[config.mk]
export PLATFORM = ihp-sg13g2
export DESIGN_NAME = mii_rx_nibble_driver
export DESIGN_NICKNAME = d
export VERILOG_FILES = /design/src/rtl/mii_rx_nibble_driver.sv
export SDC_FILE = /design/constraint.sdc
export NUM_CORES = 1
export LEC_CHECK = 0
export BUFFER_PORTS_ARGS = -buffer_cell sg13g2_buf_2
export CAP_MARGIN = 10
export CORE_MARGIN = 22
export CORE_UTILIZATION = 59
export CTS_CLUSTER_SIZE = 4
export DETAILED_ROUTE_END_ITERATION = 6
export GPL_TIMING_DRIVEN = 0
export PLACE_DENSITY = 0.81
export SLEW_MARGIN = 20
export SYNTH_ARGS = -nofsm -noshare
export SYNTH_HDL_FRONTEND = slang
export SYNTH_SLANG_ARGS = --single-unit
export TNS_END_PERCENT = 30
[constraint.sdc]
create_clock -name clk16x -period 1.4 [get_ports clk16x]
set_clock_uncertainty 0.05 [all_clocks]
set_input_delay 0.35 -clock clk16x [delete_from_list [all_inputs] [get_ports clk16x]]
set_output_delay 0.35 -clock clk16x [all_outputs]
set_load 0.005 [all_outputs]
[src/rtl/mii_rx_nibble_driver.sv]
// mii_rx_nibble_driver: buffers decoded bytes and replays them as MII receive nibbles on a divided clock
module mii_rx_nibble_driver #(
  parameter int CLK_DIV     = 64,
  parameter int FIFO_DEPTH  = 4,
  parameter int START_LEVEL = 2
) (
  input  logic       clk16x,
  input  logic       reset,
  input  logic [7:0] rx_byte,
  input  logic       rx_byte_valid,
  input  logic       rx_packet_end_all,
  output logic       mii_rx_clk,
  output logic [3:0] mii_rxd,
  output logic       mii_rx_dv,
  output logic       mii_rx_er,
  output logic       mii_crs,
  output logic       overflow_flag
);
  localparam int DW = $clog2(CLK_DIV);
  localparam int AW = FIFO_DEPTH > 1 ? $clog2(FIFO_DEPTH) : 1;
  typedef enum logic [1:0] {IDLE, LO_NIB, HI_NIB, END} state_t;
  state_t state, state_nxt;
  logic [DW-1:0] div_cnt, div_nxt;
  logic [7:0] mem [FIFO_DEPTH];
  logic [AW-1:0] wr_ptr, rd_ptr;
  logic [AW:0] level;
  logic [7:0] cur;
  logic [3:0] rxd_nxt;
  logic tick, full, empty, wr, drop, pop, end_pend, err_pend, use_err, idle_end, finish;
  logic dv_nxt, er_nxt;
  assign tick   = div_cnt == DW'(CLK_DIV - 1);
  assign div_nxt = tick ? '0 : div_cnt + 1'b1;
  assign full   = level == (AW+1)'(FIFO_DEPTH);
  assign empty  = level == '0;
  assign wr     = rx_byte_valid && !full;
  assign drop   = rx_byte_valid && full;
  assign finish = tick && (state == END || idle_end);
  // Next state and next nibble; nothing moves except on a tick
  always_comb begin
    state_nxt = state;
    pop = 1'b0;
    use_err = 1'b0;
    idle_end = 1'b0;
    rxd_nxt = mii_rxd;
    dv_nxt = mii_rx_dv;
    er_nxt = mii_rx_er;
    if (tick) begin
      case (state)
        IDLE, HI_NIB: begin
          if ((state == IDLE && (level >= (AW+1)'(START_LEVEL) || (end_pend && !empty))) ||
              (state == HI_NIB && !empty)) begin
            pop = 1'b1;
            use_err = 1'b1;
            state_nxt = LO_NIB;
            rxd_nxt = mem[rd_ptr][3:0];
            dv_nxt = 1'b1;
            er_nxt = err_pend;
          end else if (state == HI_NIB) begin
            state_nxt = END;
            rxd_nxt = 4'h0;
            dv_nxt = !end_pend;
            er_nxt = !end_pend;
          end else begin
            idle_end = end_pend;
          end
        end
        LO_NIB: begin
          use_err = 1'b1;
          state_nxt = HI_NIB;
          rxd_nxt = cur[7:4];
          er_nxt = err_pend;
        end
        default: begin
          state_nxt = IDLE;
          rxd_nxt = 4'h0;
          dv_nxt = 1'b0;
          er_nxt = 1'b0;
        end
      endcase
    end
  end
  // Byte storage has no reset; only the pointers and level define its contents
  always_ff @(posedge clk16x) begin
    if (wr) mem[wr_ptr] <= rx_byte;
  end
  // Clock divider, FIFO bookkeeping, carrier/end/error latches and registered MII outputs
  always_ff @(posedge clk16x) begin
    if (reset) begin
      div_cnt <= '0;
      mii_rx_clk <= 1'b0;
      wr_ptr <= '0;
      rd_ptr <= '0;
      level <= '0;
      cur <= 8'h00;
      state <= IDLE;
      mii_rxd <= 4'h0;
      mii_rx_dv <= 1'b0;
      mii_rx_er <= 1'b0;
      mii_crs <= 1'b0;
      overflow_flag <= 1'b0;
      end_pend <= 1'b0;
      err_pend <= 1'b0;
    end else begin
      div_cnt <= div_nxt;
      mii_rx_clk <= div_nxt >= DW'(CLK_DIV / 2);
      wr_ptr <= wr ? wr_ptr + 1'b1 : wr_ptr;
      rd_ptr <= pop ? rd_ptr + 1'b1 : rd_ptr;
      level <= level + (AW+1)'(wr) - (AW+1)'(pop);
      cur <= pop ? mem[rd_ptr] : cur;
      state <= state_nxt;
      mii_rxd <= rxd_nxt;
      mii_rx_dv <= dv_nxt;
      mii_rx_er <= er_nxt;
      mii_crs <= rx_byte_valid ? 1'b1 : finish ? 1'b0 : mii_crs;
      overflow_flag <= overflow_flag | drop;
      end_pend <= rx_packet_end_all ? 1'b1 : finish ? 1'b0 : end_pend;
      err_pend <= drop ? 1'b1 : use_err ? 1'b0 : err_pend;
    end
  end
endmodule

==> run summary, run 1 <==
required time of the critical path - 1540 ps
slew at the pin closest to its max-slew limit - 419 ps
Reg-to-Reg Start - div_cnt[0]
minimum clock period - 1290 ps
WL/cell - 22.4 µm
die height - 139 µm
CP max FO - 6
dominant synthesized flop cell - dfrbpq_1
Via density - 5.55
register bit total from synthesis - 63
Area Overhead vs Synth - 21.7%
Max IR drop VDD - 6.28 mV
vias - 1970
vias in the first global route - 2127
Reg2Reg Depth - 6
RSZ-0062 raised after global routing - no
Hold/Removal Path Class - in -> reg
CP Class - reg -> reg
Die ar. - 0.0192 mm²
FP Rows - 24
First DRT Iteration DRCs - 113
diode count - 0
Hold Violations, Final - 0
CP Launch Type - flip-flop
Core Area - 0.00858 mm²
Worst-Skew Late Latency - 330 ps
half-perimeter wire length after placement - 5.83 mm
failing checks - fanout limit
non-filler cells, final - 355
final setup fails - 0
IO Count - 21
filler instances - 355
hold path endpoint - err_pend
xor/xnor cell area share of the yosys netlist - 0.0247
placed insts - 333
largest family of logic cells by synthesized area - multiplexers
Hold WS - 129 ps
CTS H-tree lvls - 4
Tcrit/Tclk final - 0.919
first-pass GRT wire length - 13.0 mm
r2r setup slk - 110 ps
max-cap viol count - 0
Fmax - 777 MHz
Placer Congestion - 0.491
Critical Path AT - 1430 ps
Slew Limit Fails - 0
final antenna-violating net count - 0
Remaining DRCs - 0
initial antenna violation count - 0
worst hold start - reset
clock sink count - 63
crit path launch - div_cnt[0]
largest net degree at the start of global routing - 17
Tot Pwr - 4.68 mW
Syn Inst Count - 245
Finished Cell Area - 0.00644 mm²
clk buf depth - 2
hold path depth - 2
share of cells above drive strength 1 - 0.141
tap cells - 0
Compound-Gate Fraction of Synth Area - 0.0603
syn_area_per_cell - 21.6 µm²
Synth Warn # - 1
status - complete, but fails checks
pins over their fanout limit - 1
# port buffers - 19
total gr overflow - 0
mux cell area share after synthesis - 0.171
Placement Cell Area - 0.00597 mm²
Rel. slew slack - 0.833
Net count, final - 368
Die Wd - 139 µm
clock-pin slew on the worst setup and hold paths - 30 ps
Yosys cell types - 31
Leak Pwr - 175 nW
Initial Util - 0.617
sequential share of the synthesized area - 0.583
Post-Route WL - 7.94 mm
critical path endpoint category - flip-flop
TritonCTS buffer count - 17
clk root buf - buf_4
cell area after synthesis - 0.00529 mm²
R2R Path End - level[1]
total track usage - 0.0617
First-pass DRT Iterations - 4
power density over cell area - 726 mW/mm²
hold buffers post-CTS - 0
simple-gate portion of the synthesized area - 0.138
CTS tree - built
-- worst max-delay path: stages (launching register included) --
cell      delay [ps]
dfrbpq_1         220
nand4_1          110
buf_4            110
nor3_2           210
a21oi_1          110
or4_1            190
a221oi_1         130
-- synth_stat cells (all sizes together), types with 3 or more instances --
master	number	area (µm²)
xor2	4	58.1
and2	3	27.2
nor4	3	32.7
xnor2	5	72.6
or3	3	39.9
mux2	33	599
a21oi	16	145
nor3	12	131
nand2	19	142
a221oi	5	72.6
dfrbpq	63	3090
nand3	5	45.4
buf	12	90.7
nor2	30	221
mux4	8	305
inv	5	27.2
o21ai	6	54.4
-- placed cells by master (no fill, tap or decap), types with 5 or more instances in the layout --
| cell type | n |
|---|---|
| buf_2 | 23 |
| inv_1 | 6 |
| buf_8 | 18 |
| nand3_1 | 5 |
| o21ai_1 | 6 |
| a21oi_1 | 16 |
| tiehi | 63 |
| nor3_1 | 9 |
| mux2_1 | 33 |
| dfrbpq_1 | 63 |
| nor2_1 | 29 |
| buf_1 | 16 |
| a221oi_1 | 5 |
| mux4_1 | 8 |
| nand2_1 | 17 |
| xnor2_1 | 5 |
-- metrics by stage --
| stage | utilization | worst slack [ps] | setup TNS, ps |
|---|---|---|---|
| after detailed placement | 0.696 | -141 | -1580 |
| after floorplan | - | 170 | 0 |
| after global placement | 0.690 | -102 | -1110 |
| after global routing | 0.751 | 7.23 | 0 |
| after CTS | 0.745 | 1.55 | 0 |
| final | 0.751 | 114 | 0 |
-- cell type report --
class / instances / area [µm²] / area share
sequential: 63 / 3090 / 0.479
multi-input combinational: 164 / 2090 / 0.324
tie: 63 / 457 / 0.0710
clock buffer: 17 / 392 / 0.0608
timing repair buffer: 30 / 292 / 0.0454
buffer: 12 / 94.3 / 0.0146
inverter: 5 / 27.2 / 0.00423
clock inverter: 1 / 5.44 / 0.000845
-- metal layers --
| layer | share of wire | vias up | routed length (µm) | global-route usage |
|---|---|---|---|---|
| Metal1 | - | 1089 | - | - |
| Metal2 | 0.56 | 867 | 4430 | 0.162 |
| Metal3 | 0.43 | 14 | 3410 | 0.0934 |
| Metal4 | 0.013 | 0 | 106 | 0 |
| Metal5 | 0 | - | 0 | 0 |
-- how the worst max path moves through the flow --
| stage | end | depth (start not counted) |
|---|---|---|
| 2_1_floorplan | level[1] | 5 |
| 3_3_place_gp | mem[1][5] | 6 |
| 3_5_place_dp | mem[1][2] | 6 |
| 4_1_cts | level[1] | 5 |
| 5_1_grt | level[1] | 6 |
| 6_report | level[1] | 6 |
-- logic make-up (layout without fill, tap and decap cells) --
logic type,count (synthesis),count (layout)
other,1,63
xor gates and xnor gates,9,9
buffers and inverters,17,65
and+or+nand+nor,83,83
muxes,41,41
AOI/OAI and AO/OA,31,31
DFF,63,63
-- flip-flops by register name (all words and copies together) (netlist names), 2 cells and up, named ones only --
name,flops
mem,32
div_cnt,5
level,3
rd_ptr,2
cur,4
mii_rxd,4
wr_ptr,2
state,2
-- timing repair --
item | 4_1_cts | 5_1_grt
setup endpoints to repair | 8 | 42
pin swaps | 1 | 1
setup buffers | 1 | 3
cloned | 0 | 0
gates resized for setup | 0 | 3
-- power by group --
part | internal (mW) | switching, mW
sequential | 2.86 | 0.112
combinational | 0.235 | 0.130
clock | 0.861 | 0.478
Power figures use the tool's default switching activity.
==> run 2, diff against run 1 <==
--- a/config.mk
+++ b/config.mk
@@ -8,11 +8,10 @@
 export BUFFER_PORTS_ARGS = -buffer_cell sg13g2_buf_2
 export CAP_MARGIN = 10
 export CORE_MARGIN = 22
-export CORE_UTILIZATION = 59
+export CORE_UTILIZATION = 44
 export CTS_CLUSTER_SIZE = 4
 export DETAILED_ROUTE_END_ITERATION = 6
 export GPL_TIMING_DRIVEN = 0
-export PLACE_DENSITY = 0.81
 export SLEW_MARGIN = 20
 export SYNTH_ARGS = -nofsm -noshare
 export SYNTH_HDL_FRONTEND = slang
==> run summary, run 2 (same netlist as run 1, synthesis figures left out) <==
# port buffers - 19
First-pass DRT Iterations - 4
die height - 154 µm
CP Class - reg -> reg
CP bufs+invs - 1
Finished Cell Area - 0.00642 mm²
CP max stage cell - dfrbpq_1
clk buf depth - 2
filler instances - 629
Initial Util - 0.457
initial antenna violation count - 0
Hold Violations, Final - 0
vias - 1964
most frequent cells in the layout - 63 x dfrbpq_1, 63 x tiehi, 33 x mux2_1
CP max FO - 6
vias in the first global route - 2165
WL/cell - 23.0 µm
power density over cell area - 729 mW/mm²
Logic pwr share - 0.077
total gr overflow - 0
final antenna-violating net count - 0
clock sink count - 63
Hold/Removal Path Class - in -> reg
Fmax - 761 MHz
Reg2Reg Depth - 6
IO Count - 21
Leak Pwr - 356 nW
pins over their fanout limit - 1
routed wl Metal4 - 123 µm
Die ar. - 0.0236 mm²
r2r setup slk - 90 ps
Tcrit/Tclk final - 0.939
Placement Cell Area - 0.00597 mm²
minimum clock period - 1310 ps
CTS tree - built
Top Layer Used - Metal4
sequential share of power - 0.635
largest registers - mem x32, div_cnt x5
required time of the critical path - 1530 ps
slew at the pin closest to its max-slew limit - 427 ps
Metal3 routed WL - 3.71 mm
CTS H-tree lvls - 4
Area Overhead vs Synth - 21.2%
critical path endpoint category - flip-flop
crit path launch - div_cnt[2]
Via density - 5.55
CP cell instances - nand4_1 > buf_2 > nor3_2 > a21oi_1 > or4_1 > a221oi_1
RSZ-0062 raised after global routing - yes
Worst-Skew Late Latency - 330 ps
clk root buf - buf_4
Critical Path AT - 1440 ps
Reg with most FFs - mem
Core Area - 0.0116 mm²
placed insts - 333
Metal2 WL - 4.30 mm
critical path's top delay family - simple AND/OR/NAND/NOR gates
failing checks - fanout limit
largest net degree at the start of global routing - 17
final setup fails - 0
Post-Route WL - 8.13 mm
half-perimeter wire length after placement - 5.94 mm
total track usage - 0.0515
Max IR drop VDD - 4.42 mV
Clk pwr share - 0.288
max FFs per register - 32
NetSw - 0.723 mW
Reg-to-Reg Start - div_cnt[2]
CP Launch Type - flip-flop
max-cap viol count - 0
Sw Share - 0.155
hold buffers post-CTS - 0
FP Rows - 28
status - complete, but fails checks
non-filler cells, final - 354
worst hold start - reset
worst setup path endpoint - level[1]
Slew Limit Fails - 0
R2R Path End - level[1]
share of cells above drive strength 1 - 0.141
Rel. slew slack - 0.830
first-pass GRT wire length - 13.2 mm
critical path depth in cells - 6
Worst path max stage delay - 210 ps
clock-pin slew on the worst setup and hold paths - 30 ps
diode count - 0
Placer Congestion - 0.490
Internal - 3.95 mW
TritonCTS buffer count - 17
Remaining DRCs - 0
Net count, final - 367
First DRT Iteration DRCs - 129
tap cells - 0
Die Wd - 154 µm
-- run 2: changes by cell type in the layout (fill, tap and decap cells not counted), sizes merged --
cell,before,now
buf,59,58
-- run 2: cell type report --
class | instances | area (µm²) | area share
flip-flops and latches | 63 | 3090 | 0.481
multi-input cells | 164 | 2100 | 0.326
repair buffers | 29 | 265 | 0.0413
tie cells | 63 | 457 | 0.0712
inverters | 5 | 27.2 | 0.00424
plain buffers | 12 | 90.7 | 0.0141
clock buffers | 17 | 392 | 0.0611
clock inverters | 1 | 5.44 | 0.000848
-- run 2: worst min-delay path by stage --
stage                         end  cells past startpoint
finish                    mii_crs                      2
floorplan           overflow_flag                      2
global route              mii_crs                      2
detailed placement  overflow_flag                      2
CTS                       mii_crs                      2
global placement    overflow_flag                      2
-- run 2: power groups by stage --
| stage | logic (mW) | registers (mW) | clock network (mW) |
|---|---|---|---|
| finish | 0.359 | 2.97 | 1.35 |
| floorplan | 0.289 | 2.96 | 0 |
| CTS | 0.353 | 2.98 | 1.38 |
| detailed placement | 0.349 | 3.00 | 0 |
| global placement | 0.337 | 3.00 | 0 |
| global route | 0.398 | 3.00 | 1.44 |
-- run 2: through the flow --
stage / setup slack (ps) / hold slack (ps) / TNS [ps] / util / total power, mW
after floorplan: 170 / 228 / 0 / - / 3.25
after global placement: -110 / 232 / -1360 / 0.511 / 3.33
after detailed placement: -117 / 238 / -1680 / 0.515 / 3.35
after CTS: 28.3 / 99.4 / 0 / 0.551 / 4.71
after global routing: -49.7 / 104 / -113 / 0.554 / 4.84
final: 86.0 / 110 / 0 / 0.554 / 4.68
-- run 2: repair_timing --
| action | 4_1_cts | 5_1_grt |
|---|---|---|
| setup buffers | 2 | 1 |
| setup endpoints to repair | 14 | 21 |
| endpoints found under the hold margin | 0 | 0 |
| pin swaps | 0 | 3 |
| resized for setup | 1 | 3 |
-- run 2: layer usage --
metal	track usage	vias up
Metal1	-	1090
Metal2	0.126	853
Metal3	0.0842	21
Metal4	0	0
Metal5	0	-
-- run 2: worst reg2reg max path: cells and delay by family (launching register included) --
kind                   cells  stage delay, ps
and+or+nand+nor            3             520
buffers and inverters      1             120
AOI/OAI and AO/OA          2             270
DFF                        1             210
==> run 3, diff against run 2 <==
--- a/config.mk
+++ b/config.mk
@@ -5,7 +5,7 @@
 export SDC_FILE = /design/constraint.sdc
 export NUM_CORES = 1
 export LEC_CHECK = 0
-export BUFFER_PORTS_ARGS = -buffer_cell sg13g2_buf_2
+export BUFFER_PORTS_ARGS = -buffer_cell sg13g2_buf_4
 export CAP_MARGIN = 10
 export CORE_MARGIN = 22
 export CORE_UTILIZATION = 44
==> run summary, run 3 (same netlist as run 1, synthesis figures left out) <==
status - complete, but fails checks
failing checks - fanout limit
Leak Pwr - 353 nW
Area Overhead vs Synth - 23.7%
TritonCTS buffer count - 17
crit path launch - level[1]
Critical Path AT - 1490 ps
diode count - 0
Hold/Removal Path Class - in -> reg
Worst-Skew Late Latency - 330 ps
tap cells - 0
total track usage - 0.0517
initial antenna violation count - 0
CP Launch Type - flip-flop
# port buffers - 19
first-pass GRT wire length - 13.2 mm
Hold Violations, Final - 0
CP max FO - 8
Tcrit/Tclk final - 0.953
critical path endpoint category - flip-flop
IO Count - 21
total gr overflow - 0
placed insts - 333
vias in the first global route - 2180
final setup fails - 0
Setup TNS - 0 ps
die height - 154 µm
clk root buf - buf_4
Die Wd - 154 µm
minimum clock period - 1330 ps
clock sink count - 63
half-perimeter wire length after placement - 5.88 mm
share of cells above drive strength 1 - 0.146
max-cap viol count - 0
register area - 0.00309 mm²
filler instances - 616
Tot Pwr - 4.68 mW
Net count, final - 368
First DRT Iteration DRCs - 121
most common cell after layout, fill and taps aside - tiehi
Remaining DRCs - 0
max FFs per register - 32
First-pass DRT Iterations - 4
CP Class - reg -> reg
Core Area - 0.0116 mm²
Max IR drop VDD - 9.39 mV
clock-pin slew on the worst setup and hold paths - 30 ps
final antenna-violating net count - 0
CTS tree - built
non-filler cells, final - 355
WL/cell - 22.9 µm
largest registers - mem x32, div_cnt x5
most frequent cells in the layout - 63 x tiehi, 62 x dfrbpq_1, 33 x mux2_1
CTS H-tree lvls - 4
slew at the pin closest to its max-slew limit - 455 ps
pins over their fanout limit - 1
multi-input logic area - 0.00209 mm²
Slew Limit Fails - 0
FP Rows - 28
Reg with most FFs - mem
Die ar. - 0.0236 mm²
worst setup margin - 65.7 ps
pre-CTS setup slack - -101 ps
largest net degree at the start of global routing - 17
vias - 1949
clk buf depth - 2
Via density - 5.49
worst hold start - reset
Placer Congestion - 0.490
required time of the critical path - 1560 ps
power density over cell area - 715 mW/mm²
Reg-to-Reg Start - level[1]
Post-Route WL - 8.14 mm
Initial Util - 0.457
Fmax - 749 MHz
Rel. slew slack - 0.818
==> run 3: worst max-delay path: stages, from the launching register on <==
cell and delay, ps:
dfrbpq_2 220, nor2_1 170, a21oi_1 200, nand3b_1 80, buf_1 270, mux2_1 220
==> run 3: final cells by class <==
cell class | instances | area share
flip-flops and latches | 63 | 0.471
multi-input cells | 164 | 0.319
tie cells | 63 | 0.0698
repair buffers | 30 | 0.0607
clock buffers | 17 | 0.0598
plain buffers | 12 | 0.0141
inverters | 5 | 0.00416
clock inverters | 1 | 0.000831
==> run 3: through the flow <==
stage               hold slack (ps)  utilization  cell area, µm²
global placement                235        0.520            6020
finish                          120        0.565            6550
detailed placement              243        0.524            6070
floorplan                       228            -            5740
global route                    106        0.565            6550
CTS                             101        0.563            6520
==> run 3: final timing paths <==
path	endpoint	slack [ps]	cells after the start
worst max-delay path	mem[2][7]	70	5
worst min-delay path	end_pend	120	2
worst max register to register	mem[2][7]	70	5
worst min register to register	cur[5]	250	2
==> run 3: timing repair <==
action	4_1_cts	5_1_grt
hold buffers	0	0
setup buffers	2	2
pin swaps	2	0
endpoints found under the setup margin	5	44
gates cloned	0	0
gates resized for setup	0	5
==> run 3: routing by layer <==
layer	share of wire	wire length [µm]	up-vias	track usage
Metal1	-	-	1083	-
Metal2	0.54	4360	848	0.126
Metal5	0	0	-	0
Metal3	0.45	3680	18	0.0858
Metal4	0.012	97	0	0
==> run 3: report_power, final <==
part           internal, mW  switching (mW)  total [mW]
clock network         0.860           0.478        1.34
logic                 0.239           0.131       0.370
registers              2.86           0.111        2.97
